--- src/rtl/rv_ui_pkg.sv ---
// Shared types and default timing for the push-button conditioning path.
package rv_ui_pkg;

    typedef enum logic [1:0] {
        BTN_IDLE       = 2'd0,
        BTN_HOLD_DELAY = 2'd1,
        BTN_REPEATING  = 2'd2
    } btn_state_t;

    // Without auto-repeat the hold-delay state is the only held state.
    localparam btn_state_t BTN_HELD = BTN_HOLD_DELAY;

    localparam int BTN_DEFAULT_DEBOUNCE = 50000;    // 10 ms at 5 MHz
    localparam int BTN_DEFAULT_DELAY    = 2500000;  // 500 ms
    localparam int BTN_DEFAULT_PERIOD   = 500000;   // 100 ms

endpackage

--- src/rtl/btn_conditioner_if.sv ---
// Raw button inputs and conditioned level/pulse outputs of btn_conditioner.
interface btn_conditioner_if #(
    parameter int N_BTN = 5
);
    logic [N_BTN-1:0] btn_raw;
    logic [N_BTN-1:0] btn_level;
    logic [N_BTN-1:0] btn_press;
    logic [N_BTN-1:0] btn_release;
    logic             any_press;

    modport master (output btn_raw, input btn_level, btn_press, btn_release, any_press);
    modport slave  (input btn_raw, output btn_level, btn_press, btn_release, any_press);
endinterface

--- src/rtl/btn_debounce_ch.sv ---
// One button channel: 2-FF sync, counter debounce, press/release pulses.
// Auto-repeat of the press pulse is built only when BTN_AUTOREPEAT_EN is defined.
module btn_debounce_ch
    import rv_ui_pkg::*;
#(
    parameter int DEBOUNCE_CYCLES = BTN_DEFAULT_DEBOUNCE
`ifdef BTN_AUTOREPEAT_EN
    ,
    parameter int REPEAT_DELAY  = BTN_DEFAULT_DELAY,
    parameter int REPEAT_PERIOD = BTN_DEFAULT_PERIOD
`endif
) (
    input  logic clk_5M,
    input  logic Rst,
    input  logic raw,
    output logic level,
    output logic press,
    output logic rls,
    output logic press_d
);
    localparam int CW = $clog2(DEBOUNCE_CYCLES);
    localparam logic [CW-1:0] CNT_MAX = CW'(DEBOUNCE_CYCLES - 1);

    logic          s1, s2;
    logic [CW-1:0] cnt;
    btn_state_t    state;
    logic          accept, acc_press, rls_d;

    assign accept    = (s2 != level) && (cnt == CNT_MAX);
    assign acc_press = accept && (state == BTN_IDLE);
    assign rls_d     = accept && (state != BTN_IDLE);

`ifdef BTN_AUTOREPEAT_EN
    // Sized for the larger interval so a long period cannot overflow the counter.
    localparam int RW = $clog2(REPEAT_DELAY > REPEAT_PERIOD ? REPEAT_DELAY : REPEAT_PERIOD);
    localparam logic [RW-1:0] DLY_MAX = RW'(REPEAT_DELAY - 1);
    localparam logic [RW-1:0] PER_MAX = RW'(REPEAT_PERIOD - 1);

    logic [RW-1:0] rcnt;
    logic          rep_fire;

    // An accepted release wins over a repeat falling on the same edge.
    always_comb begin
        rep_fire = 1'b0;
        if (!accept) begin
            case (state)
                BTN_HOLD_DELAY: rep_fire = (rcnt == DLY_MAX);
                BTN_REPEATING:  rep_fire = (rcnt == PER_MAX);
                default:        rep_fire = 1'b0;
            endcase
        end
    end

    assign press_d = acc_press | rep_fire;

    always_ff @(posedge clk_5M) begin
        if (Rst) begin
            state <= BTN_IDLE;
            rcnt  <= '0;
        end else if (rls_d) begin
            state <= BTN_IDLE;
            rcnt  <= '0;
        end else if (acc_press) begin
            state <= BTN_HOLD_DELAY;
            rcnt  <= '0;
        end else begin
            case (state)
                BTN_HOLD_DELAY: begin
                    if (rep_fire) begin
                        state <= BTN_REPEATING;
                        rcnt  <= '0;
                    end else begin
                        rcnt <= rcnt + 1'b1;
                    end
                end
                BTN_REPEATING: rcnt <= rep_fire ? '0 : rcnt + 1'b1;
                default:       rcnt <= '0;
            endcase
        end
    end
`else
    assign press_d = acc_press;

    always_ff @(posedge clk_5M) begin
        if (Rst)            state <= BTN_IDLE;
        else if (acc_press) state <= BTN_HELD;
        else if (rls_d)     state <= BTN_IDLE;
    end
`endif

    always_ff @(posedge clk_5M) begin
        if (Rst) begin
            s1    <= 1'b0;
            s2    <= 1'b0;
            cnt   <= '0;
            level <= 1'b0;
            press <= 1'b0;
            rls   <= 1'b0;
        end else begin
            s1    <= raw;
            s2    <= s1;
            press <= press_d;
            rls   <= rls_d;
            if (s2 == level) begin
                cnt <= '0;
            end else if (cnt == CNT_MAX) begin
                level <= s2;
                cnt   <= '0;
            end else begin
                cnt <= cnt + 1'b1;
            end
        end
    end
endmodule

--- src/rtl/btn_conditioner.sv ---
// N_BTN independent debounced button channels plus a registered any_press.
// Define BTN_AUTOREPEAT_EN to add hold-to-repeat press pulses.
module btn_conditioner
    import rv_ui_pkg::*;
#(
    parameter int N_BTN           = 5,
    parameter int DEBOUNCE_CYCLES = BTN_DEFAULT_DEBOUNCE,
    parameter int REPEAT_DELAY    = BTN_DEFAULT_DELAY,
    parameter int REPEAT_PERIOD   = BTN_DEFAULT_PERIOD
) (
    input logic               clk_5M,
    input logic               Rst,
    btn_conditioner_if.slave  bus
);
    if (DEBOUNCE_CYCLES < 2 || REPEAT_DELAY < 2 || REPEAT_PERIOD < 2) begin : g_param_chk
        $error("btn_conditioner: timing parameters must be >= 2");
    end

    logic [N_BTN-1:0] level, press, rls, press_d;

    for (genvar i = 0; i < N_BTN; i++) begin : g_ch
        btn_debounce_ch #(
            .DEBOUNCE_CYCLES (DEBOUNCE_CYCLES)
`ifdef BTN_AUTOREPEAT_EN
            ,
            .REPEAT_DELAY    (REPEAT_DELAY),
            .REPEAT_PERIOD   (REPEAT_PERIOD)
`endif
        ) u_ch (
            .clk_5M  (clk_5M),
            .Rst     (Rst),
            .raw     (bus.btn_raw[i]),
            .level   (level[i]),
            .press   (press[i]),
            .rls     (rls[i]),
            .press_d (press_d[i])
        );
    end

    // Built from the channels' next-press values so it lines up with btn_press.
    always_ff @(posedge clk_5M) begin
        if (Rst) bus.any_press <= 1'b0;
        else     bus.any_press <= |press_d;
    end

    assign bus.btn_level   = level;
    assign bus.btn_press   = press;
    assign bus.btn_release = rls;
endmodule

--- src/flat_wrapper.sv ---
// flat-port wrapper written by rule: the top's interface ports become plain ports
module btn_conditioner_flat import rv_ui_pkg::*;
#(
    parameter int N_BTN           = 5,
    parameter int DEBOUNCE_CYCLES = BTN_DEFAULT_DEBOUNCE,
    parameter int REPEAT_DELAY    = BTN_DEFAULT_DELAY,
    parameter int REPEAT_PERIOD   = BTN_DEFAULT_PERIOD
)
  (clk_5M, Rst, bus_btn_raw, bus_btn_level, bus_btn_press, bus_btn_release, bus_any_press);
  btn_conditioner_if #(.N_BTN(N_BTN)) bus_i ();
  input logic clk_5M;
  input logic Rst;
  input wire logic [$bits(bus_i.btn_raw)-1:0] bus_btn_raw;
  output wire logic [$bits(bus_i.btn_level)-1:0] bus_btn_level;
  output wire logic [$bits(bus_i.btn_press)-1:0] bus_btn_press;
  output wire logic [$bits(bus_i.btn_release)-1:0] bus_btn_release;
  output wire logic [$bits(bus_i.any_press)-1:0] bus_any_press;
  assign bus_i.btn_raw = bus_btn_raw;
  assign bus_btn_level = bus_i.btn_level;
  assign bus_btn_press = bus_i.btn_press;
  assign bus_btn_release = bus_i.btn_release;
  assign bus_any_press = bus_i.any_press;
  btn_conditioner #(.N_BTN(N_BTN), .DEBOUNCE_CYCLES(DEBOUNCE_CYCLES), .REPEAT_DELAY(REPEAT_DELAY), .REPEAT_PERIOD(REPEAT_PERIOD)) u_core (.clk_5M(clk_5M), .Rst(Rst), .bus(bus_i));
endmodule
--- config.mk ---
export PLATFORM = asap7
export DESIGN_NAME = btn_conditioner_flat
export DESIGN_NICKNAME = d
export VERILOG_FILES = /design/src/rtl/rv_ui_pkg.sv /design/src/rtl/btn_conditioner_if.sv /design/src/rtl/btn_debounce_ch.sv /design/src/rtl/btn_conditioner.sv /design/src/flat_wrapper.sv
export SDC_FILE = /design/constraint.sdc
export NUM_CORES = 1
export LEC_CHECK = 0
export BUFFER_PORTS_ARGS = -buffer_cell BUFx3_ASAP7_75t_R
export CAP_MARGIN = 0
export CORE_MARGIN = 1.2
export CORE_UTILIZATION = 55
export CORNER = TC
export DETAILED_ROUTE_END_ITERATION = 12
export GPL_TIMING_DRIVEN = 0
export PLACE_DENSITY = 0.75
export SLEW_MARGIN = 10
export SYNTH_ARGS = -nofsm -noshare
export SYNTH_HDL_FRONTEND = slang
export SYNTH_SLANG_ARGS = --single-unit
--- constraint.sdc ---
# times in ps, capacitances in fF
create_clock -name clk_5M -period 380 [get_ports clk_5M]
set_clock_uncertainty 15 [all_clocks]
set_input_delay 57 -clock clk_5M [delete_from_list [all_inputs] [get_ports clk_5M]]
set_output_delay 57 -clock clk_5M [all_outputs]
set_load 1 [all_outputs]
==> impl_metrics.env, run 1 <==
export IMPL_outcome="completed"
export IMPL_ir_worst_vdd_uv=4910
export IMPL_crit_chain="OR5x1 > OR5x1 > OR5x1 > XOR2x2 > AND2x4"
export IMPL_cp_max_fo=6
export IMPL_slew_headroom=0.804
export IMPL_powerDensity_nw_per_um2=7540
export IMPL_path_clk_slew_ps=30
export IMPL_critPathKind="reg -> reg"
export IMPL_pre_cts_slack_ps=33.9
export IMPL_cts_root_buf="BUFx4"
export IMPL_yosysWarnings=1
export IMPL_ys_dominant_reg_cell="DFFHQNx1"
export IMPL_area_growth_pct=9.89
export IMPL_yosysMostFrequentCell="DFFHQNx1"
export IMPL_cts_tree="built"
export IMPL_rows=40
export IMPL_max_freq_mhz=2860
export IMPL_r2r_end="u_core.g_ch[4].u_ch.cnt[15]"
export IMPL_fill_cells=599
export IMPL_layout_drive_gt1_share=0.282
export IMPL_p_leak_uw=0.0689
export IMPL_ys_seq_area_frac=0.479
export IMPL_hold_depth=3
export IMPL_vias=4007
export IMPL_hold_start="bus_btn_raw[1]"
export IMPL_worstSkewPairLatency_ps=67
export IMPL_cts_resized=0
export IMPL_fin_nets=544
export IMPL_cpMostUsedCell="OR5x1"
export IMPL_synth_cell_types=21
export IMPL_drt_iter0_markers=47
export IMPL_io_pins=23
export IMPL_timing_rr_start="u_core.g_ch[4].u_ch.cnt[0]"
export IMPL_synth_nets=505
export IMPL_n_antenna_cell=0
export IMPL_whs_endpoint="u_core.g_ch[1].u_ch.s1"
export IMPL_syn_area_um2=67.5
export IMPL_slowest_delay_ps=74
export IMPL_ctsHtreeMaxLevel=3
export IMPL_required_ps=421
export IMPL_grt_pass1_wl_um=1570
export IMPL_regToRegSetupSlack_ps=30
export IMPL_synth_cells=498
export IMPL_yosysTopAreaCellShare=0.479
export IMPL_rsz0062_at_grt="false"
export IMPL_gp_congestion=0.520
export IMPL_fin_crit_sh=0.920
export IMPL_grtUsagem4=0.0269
export IMPL_ant_nets=0
export IMPL_initial_utilization=0.568
export IMPL_busiest_layer="M2"
export IMPL_endpoint_kind="flip-flop"
export IMPL_synthTopCellsByArea="DFFHQNx1, AND3x1, NAND2x1"
export IMPL_drcViolationCount=0
export IMPL_ys_ff_latch=111
export IMPL_synth_commonest_cells="DFFHQNx1, AND3x1, NAND2x1, INVx1, OR3x1"
export IMPL_gr_total_overflow=0
export IMPL_period_minus_slack_ps=350
export IMPL_core_um2=119
export IMPL_r2r_cells=5
export IMPL_timing_final_ws_setup_ps=30.3
export IMPL_cts_buffers=9
export IMPL_setup_viol=0
export IMPL_synth_area_leader_cell="DFFHQNx1"
export IMPL_synthArstFlopShare=0
export IMPL_grt_pass1_vias=3692
export IMPL_die_area_um2=182
export IMPL_viasPerCell=6.44
export IMPL_arrival_ps=390
export IMPL_cts_sinks=111
export IMPL_cp_slowest_cell="DFFHQNx1"
export IMPL_synth_area_per_cell_um2=0.136
export IMPL_m3_usage=0.120
export IMPL_die_w_um=13.5
export IMPL_crit_path_start_kind="flip-flop"
export IMPL_hold_worst_slack_ps=5.45
export IMPL_wl_per_cell_um=1.47
export IMPL_drtPass1Iterations=4
export IMPL_max_cap_viol_count=0
export IMPL_tightest_slew_ps=62.7
export IMPL_m2_usage=0.151
export IMPL_hold_path_class="in -> reg"
export IMPL_drv_slew=0
export IMPL_io_buffer_count=21
export IMPL_postRouteWirelength_um=915
export IMPL_clk_path_buf_depth=2
export IMPL_hpwl_um=655
export IMPL_hold_viol_final=0
export IMPL_grt_use_total=0.0641
export IMPL_fin_tns_setup_ps=0
export IMPL_die_h_um=13.5
export IMPL_grt_max_degree=17
critical path, delay by kind of cell (launching register included):
| family | cells | cell delay (ps) |
|---|---|---|
| AND/OR/NAND/NOR | 4 | 211 |
| XOR/XNOR | 1 | 38 |
| flip-flops | 1 | 74 |
layout by cell type, fill, tap and decap left out:
cell      count
OR3x1        28
BUFx3        22
OR5x1        15
AND3x1       68
BUFx4         9
INVx1        41
AND2x2       26
OR2x2        21
OAI21x1      14
AND2x4        2
XOR2x2       16
NAND3x1       1
AND4x1        5
BUFx10        3
BUFx4f        4
OA211x2       4
AOI21x1       2
BUFx2        33
OA21x2        5
NAND2x1      61
XNOR2x2       8
OR4x1        25
NOR2x1       18
DFFHQNx1    111
state kept, by name (all words and copies together), names as in the netlist:
| register | flops |
|---|---|
| u_core.g_ch.u_ch.press | 5 |
| u_core.g_ch.u_ch.s2 | 5 |
| u_core.g_ch.u_ch.rls | 5 |
| u_core.bus.any_press | 1 |
| u_core.g_ch.u_ch.s1 | 5 |
| u_core.g_ch.u_ch.level | 5 |
| u_core.g_ch.u_ch.cnt | 80 |
| u_core.g_ch.u_ch.state | 5 |
timing repair:
item | CTS | global route
hold buffers | 6 | 1
endpoints found under the hold margin | 7 | 1
endpoints found under the setup margin | 0 | 0
setup buffers | 0 | 0
through the flow:
step,power (uW),std cells,util,instance area [um2]
2_1_floorplan,370,498,-,67.5
3_3_place_gp,372,599,0.603,71.7
3_5_place_dp,373,599,0.603,71.7
4_1_cts,563,621,0.623,74.1
5_1_grt,573,622,0.624,74.2
6_report,560,622,0.624,74.2
metal layers:
layer / wire [um] / share of wire
M4: 51 / 0.056
M5: 18 / 0.020
M7: 0 / 0
M2: 405 / 0.44
M6: 0 / 0
M3: 439 / 0.48
worst max path at each step:
stage                                     from                           to  slack (ps)  depth (start not counted)
floorplan           u_core.g_ch[4].u_ch.cnt[0]  u_core.g_ch[4].u_ch.cnt[15]          49                          5
detailed placement  u_core.g_ch[4].u_ch.cnt[0]  u_core.g_ch[4].u_ch.cnt[15]          34                          5
global route        u_core.g_ch[4].u_ch.cnt[0]  u_core.g_ch[4].u_ch.cnt[15]          22                          5
global placement    u_core.g_ch[4].u_ch.cnt[0]  u_core.g_ch[4].u_ch.cnt[15]          37                          5
CTS                 u_core.g_ch[4].u_ch.cnt[0]  u_core.g_ch[4].u_ch.cnt[15]          30                          5
finish              u_core.g_ch[4].u_ch.cnt[0]  u_core.g_ch[4].u_ch.cnt[15]          30                          5
cell families (layout without fill, tap and decap cells):
group	Yosys count	after routing	share of synthesized area
XOR/XNOR	24	24	0.0570
buffers and inverters	68	112	0.0559
AND/OR/NAND/NOR	270	270	0.366
flip-flops	111	111	0.479
AO/OA/AOI/OAI	25	25	0.0421
cell type report:
class | count | area [um2] | area share
inverter | 41 | 1.79 | 0.0242
clock buffer | 16 | 2.00 | 0.0269
buffer | 27 | 1.98 | 0.0267
tap | 80 | 2.33 | 0.0314
sequential | 111 | 32.4 | 0.436
multi-input combinational | 319 | 31.4 | 0.423
timing repair buffer | 28 | 2.35 | 0.0316
power by group:
part	total (uW)	switching, uW	leakage [uW]	internal (uW)
registers	346	1.65	0.0243	345
clock network	201	106	0.00254	94.9
logic	12.3	6.38	0.0420	5.88
total	560	114	0.0689	445
Power figures use the tool's default switching activity.
==> run 2: changes to the inputs <==
--- a/config.mk
+++ b/config.mk
@@ -12,6 +12,7 @@
 export CORNER = TC
 export DETAILED_ROUTE_END_ITERATION = 12
 export GPL_TIMING_DRIVEN = 0
+export MAX_ROUTING_LAYER = M5
 export PLACE_DENSITY = 0.75
 export SLEW_MARGIN = 10
 export SYNTH_ARGS = -nofsm -noshare
==> run 2 against run 1 <==
Via count decreased by 0.72%. Critical path depth unchanged. Final cell count decreased by 0.16%. Cell area about the same. Worst setup slack got worse by 0.25 ps. Die area unchanged. Utilization decreased by 0.061 points. Sequential power about the same. Sequential share of layout area about the same. Combinational power about the same. Power about the same. Largest cell class unchanged. Largest power group unchanged. Highest routed layer unchanged.
==> impl_metrics.env, run 2 (synthesis results as in run 1) <==
export IMPL_outcome="completed"
export IMPL_worstSkewPairLatency_ps=67
export IMPL_cts_root_buf="BUFx4"
export IMPL_pwr_share_clk=0.359
export IMPL_cp_slowest_cell="DFFHQNx1"
export IMPL_whs_endpoint="u_core.g_ch[2].u_ch.s1"
export IMPL_powerDensity_nw_per_um2=7540
export IMPL_fin_crit_sh=0.921
export IMPL_endpoint_kind="flip-flop"
export IMPL_slowest_delay_ps=74
export IMPL_startpoint="u_core.g_ch[4].u_ch.cnt[0]"
export IMPL_combPwrFrac=0.022
export IMPL_r2r_end="u_core.g_ch[4].u_ch.cnt[15]"
export IMPL_crit_path_start_kind="flip-flop"
export IMPL_grt_pass1_vias=3699
export IMPL_area_growth_pct=9.78
export IMPL_cts_tree="built"
export IMPL_netSwitchingFraction=0.204
export IMPL_grt_pass1_wl_um=1570
export IMPL_die_area_um2=182
export IMPL_drv_slew=0
export IMPL_period_minus_slack_ps=350
export IMPL_fin_tns_setup_ps=0
export IMPL_critPathKind="reg -> reg"
export IMPL_rows=40
export IMPL_setup_viol=0
export IMPL_viasPerCell=6.41
export IMPL_cts_buffers=9
export IMPL_die_h_um=13.5
export IMPL_gr_total_overflow=0
export IMPL_tightest_slew_ps=62.8
export IMPL_regToRegSetupSlack_ps=30
export IMPL_ant_nets=0
export IMPL_io_buffer_count=21
export IMPL_slew_headroom=0.804
export IMPL_layout_drive_gt1_share=0.281
export IMPL_sequentialPowerShare=0.619
export IMPL_path_buf_inv=0
export IMPL_max_freq_mhz=2860
export IMPL_final_common_cell="DFFHQNx1"
export IMPL_drtPass1Iterations=3
export IMPL_n_antenna_cell=0
export IMPL_drcViolationCount=0
export IMPL_fin_nets=543
export IMPL_max_cap_viol_count=0
export IMPL_hold_start="bus_btn_raw[2]"
export IMPL_drt_iter0_markers=51
export IMPL_cp_max_fo=6
export IMPL_hold_viol_final=0
export IMPL_largest_reg_flops=80
export IMPL_hold_depth=3
export IMPL_power_internal_uw=445
export IMPL_hold_path_class="in -> reg"
export IMPL_p_switching_uw=114
export IMPL_rsz0062_at_grt="false"
export IMPL_pre_cts_slack_ps=33.8
export IMPL_r2r_cells=5
export IMPL_ctsHtreeMaxLevel=3
export IMPL_cpMostUsedCell="OR5x1"
export IMPL_die_w_um=13.5
export IMPL_top_register="u_core.g_ch.u_ch.cnt"
export IMPL_initial_utilization=0.568
export IMPL_core_um2=119
export IMPL_hpwl_um=655
export IMPL_cts_sinks=111
export IMPL_timing_rr_start="u_core.g_ch[4].u_ch.cnt[0]"
export IMPL_path_clk_slew_ps=30
export IMPL_postRouteWirelength_um=913
export IMPL_critPathTopFamily="simple AND/OR/NAND/NOR gates"
export IMPL_wl_per_cell_um=1.47
export IMPL_gp_congestion=0.549
export IMPL_ir_worst_vdd_uv=4910
export IMPL_crit_chain="OR5x1 > OR5x1 > OR5x1 > XOR2x2 > AND2x4"
export IMPL_grt_max_degree=17
export IMPL_p_leak_uw=0.0688
export IMPL_fill_cells=601
export IMPL_layout_common_cells="DFFHQNx1, AND3x1, NAND2x1"
export IMPL_timing_final_ws_setup_ps=30.0
export IMPL_clk_path_buf_depth=2
export IMPL_vias=3978
export IMPL_required_ps=421
export IMPL_io_pins=23
export IMPL_arrival_ps=391
export IMPL_grt_use_total=0.0835
==> run 2: cell types whose count changed in the layout (fill, tap and decap cells not counted), sizes merged <==
cell / delta
BUF: -1
==> run 2: per-stage QoR <==
step                instances   util  hold WS (ps)  power [uW]  instance area [um2]
floorplan                 498      -          33.9         370                 67.5
global placement          599  0.603          34.3         372                 71.7
global route              621  0.623         0.176         573                 74.1
CTS                       621  0.623          3.61         563                 74.1
finish                    621  0.623          5.33         559                 74.1
detailed placement        599  0.603          34.2         373                 71.7
==> run 2: repair_timing <==
action	in CTS	in global routing
hold buffers	6	0
resized for setup	0	0
setup buffers	0	0
hold endpoints to repair	7	0
==> run 2: power groups by stage <==
stage / sequential, uW / clock, uW / combinational (uW)
CTS: 346 / 205 / 12.2
global route: 346 / 214 / 12.8
global placement: 361 / 0 / 11.0
detailed placement: 362 / 0 / 11.1
finish: 346 / 201 / 12.1
floorplan: 361 / 0 / 8.68
==> run 2: layer usage <==
layer  vias up  global-route usage  wire length (um)
M7           -                   -                 0
M6           0                   -                 0
M5           0              0.0176                19
M2        2108               0.151               414
M1        1736                   -                 -
M3         113               0.120               437
M4          21              0.0256                43
==> run 2: how the worst max path moves through the flow <==
stage	endpoint	slack (ps)	cells past startpoint
2_1_floorplan	u_core.g_ch[4].u_ch.cnt[15]	49	5
3_3_place_gp	u_core.g_ch[4].u_ch.cnt[15]	37	5
3_5_place_dp	u_core.g_ch[4].u_ch.cnt[15]	34	5
4_1_cts	u_core.g_ch[4].u_ch.cnt[15]	30	5
5_1_grt	u_core.g_ch[4].u_ch.cnt[15]	22	5
6_report	u_core.g_ch[4].u_ch.cnt[15]	30	5
==> run 2: layout make-up <==
type	count	area, um2	share of cell area
tap	80	2.33	0.0315
sequential	111	32.4	0.437
inverter	41	1.79	0.0242
buffer	27	1.98	0.0268
clock buffer	16	2.00	0.0269
timing repair buffer	27	2.27	0.0307
multi-input combinational	319	31.4	0.423
==> run 2: worst reg2reg max path: stages, from the launching register on <==
cell and delay (ps):
DFFHQNx1 74, OR5x1 66, OR5x1 70, OR5x1 59, XOR2x2 38, AND2x4 18
==> run 3: changes to the inputs <==
--- a/config.mk
+++ b/config.mk
@@ -5,7 +5,7 @@
 export SDC_FILE = /design/constraint.sdc
 export NUM_CORES = 1
 export LEC_CHECK = 0
-export BUFFER_PORTS_ARGS = -buffer_cell BUFx3_ASAP7_75t_R
+export BUFFER_PORTS_ARGS = -buffer_cell BUFx4_ASAP7_75t_R
 export CAP_MARGIN = 0
 export CORE_MARGIN = 1.2
 export CORE_UTILIZATION = 55
==> run 3 against run 2 <==
Fmax increased by 0.18%. Sequential power about the same. Die area unchanged. Non-clock buffer count unchanged. Global-route usage decreased by 0.20 points. Register-to-register slack about the same.
==> impl_metrics.env, run 3 (synthesis results as in run 1) <==
export IMPL_required_ps=421
export IMPL_cts_resized=0
export IMPL_grt_pass1_wl_um=1530
export IMPL_setup_viol=0
export IMPL_tightest_slew_ps=63.5
export IMPL_arrival_ps=390
export IMPL_die_w_um=13.5
export IMPL_drcViolationCount=0
export IMPL_drtPass1Iterations=3
export IMPL_grt_use_total=0.0814
export IMPL_cts_root_buf="BUFx4"
export IMPL_path_clk_slew_ps=30
export IMPL_gr_total_overflow=0
export IMPL_fin_nets=543
export IMPL_wl_per_cell_um=1.47
export IMPL_layout_drive_gt1_share=0.281
export IMPL_cp_max_fo=6
export IMPL_critPathKind="reg -> reg"
export IMPL_clk_path_buf_depth=2
export IMPL_crit_chain="OR5x1 > OR5x1 > OR5x1 > XOR2x2 > AND2x4"
export IMPL_area_growth_pct=10.0
export IMPL_rsz0062_at_grt="false"
export IMPL_endpoint_kind="flip-flop"
export IMPL_ctsHtreeMaxLevel=3
export IMPL_slew_headroom=0.802
export IMPL_worstSkewPairLatency_ps=66
export IMPL_io_pins=23
export IMPL_cp_slowest_cell="DFFHQNx1"
export IMPL_n_antenna_cell=0
export IMPL_finalPower_uw=551
export IMPL_hpwl_um=661
export IMPL_critPathTopFamily="simple AND/OR/NAND/NOR gates"
export IMPL_powerDensity_nw_per_um2=7420
export IMPL_io_buffer_count=21
export IMPL_layout_common_cells="DFFHQNx1, AND3x1, NAND2x1"
export IMPL_grt_max_degree=17
export IMPL_hold_path_class="in -> reg"
export IMPL_fin_crit_sh=0.919
export IMPL_viasPerCell=6.39
export IMPL_cpMostUsedCell="OR5x1"
export IMPL_initial_utilization=0.568
export IMPL_die_area_um2=182
export IMPL_die_h_um=13.5
export IMPL_gp_congestion=0.556
export IMPL_grt_pass1_vias=3703
export IMPL_core_um2=119
export IMPL_slowest_delay_ps=74
export IMPL_cts_sinks=111
export IMPL_crit_path_start_kind="flip-flop"
export IMPL_max_freq_mhz=2860
export IMPL_fin_tns_setup_ps=0
export IMPL_drv_slew=0
export IMPL_vias=3971
export IMPL_cts_tree="built"
export IMPL_outcome="completed"
export IMPL_post_route_util=0.625
export IMPL_p_leak_uw=0.0692
export IMPL_path_buf_inv=0
export IMPL_largest_reg_flops=80
export IMPL_rows=40
export IMPL_top_register="u_core.g_ch.u_ch.cnt"
export IMPL_max_cap_viol_count=0
export IMPL_cts_setup_buffers=0
export IMPL_ant_nets=0
export IMPL_hold_viol_final=0
export IMPL_cts_buffers=9
export IMPL_drt_iter0_markers=110
export IMPL_period_minus_slack_ps=349
export IMPL_fill_cells=627
export IMPL_final_common_cell="DFFHQNx1"
export IMPL_postRouteWirelength_um=911
export IMPL_ir_worst_vdd_uv=4770
export IMPL_hold_worst_slack_ps=14.0
[run 3: cell types whose count changed in the layout (fill, tap and decap cells not counted), sizes merged]
| cell | previous run | this run |
|---|---|---|
| INV | 41 | 42 |
| BUF | 70 | 69 |
[run 3: per-stage QoR]
step           std cells  setup WS (ps)  area, um2
3_3_place_gp         599           36.9       72.0
4_1_cts              621           30.3       74.3
3_5_place_dp         599           34.0       72.0
2_1_floorplan        498           48.9       67.5
6_report             621           30.6       74.3
5_1_grt              621           21.9       74.3
[run 3: area by class of cell]
| cell class | count | area, um2 | share of cell area |
|---|---|---|---|
| Inverter | 41 | 1.79 | 0.0241 |
| Tap cell | 80 | 2.33 | 0.0314 |
| Timing Repair Buffer | 27 | 2.58 | 0.0347 |
| Sequential cell | 111 | 32.4 | 0.436 |
| Multi-Input combinational cell | 319 | 31.4 | 0.422 |
| Buffer | 27 | 1.98 | 0.0267 |
| Clock inverter | 1 | 0.0729 | 0.000981 |
| Clock buffer | 15 | 1.79 | 0.0241 |
[run 3: layer usage]
layer	track usage	vias up	wire length, um
M1	-	1736	-
M4	0.0155	26	38
M6	-	0	0
M5	0.0261	0	25
M3	0.119	114	430
M2	0.146	2095	416
M7	-	-	0
[run 3: where the power goes]
part | internal, uW | switching (uW) | total [uW]
Combinational | 5.96 | 6.24 | 12.2
Clock | 86.8 | 106 | 193
Sequential | 345 | 1.69 | 346
[run 3: tightest hold or removal path: cells and delay by family]
family / cells / cell delay (ps)
and+or+nand+nor: 1 / 18
buffers and inverters: 2 / 38
[run 3: final timing paths]
kind | from | end | slack, ps | cells after the start
worst max-delay path | u_core.g_ch[4].u_ch.cnt[0] | u_core.g_ch[4].u_ch.cnt[15] | 31 | 5
worst min-delay path | bus_btn_raw[4] | u_core.g_ch[4].u_ch.s1 | 14 | 3
worst min register to register | u_core.g_ch[1].u_ch.s1 | u_core.g_ch[1].u_ch.s2 | 31 | 1
worst max register to register | u_core.g_ch[4].u_ch.cnt[0] | u_core.g_ch[4].u_ch.cnt[15] | 31 | 5
[run 3: timing repair]
item | 4_1_cts | 5_1_grt
hold buffers | 6 | 0
endpoints found under the setup margin | 0 | 0
endpoints found under the hold margin | 7 | 0
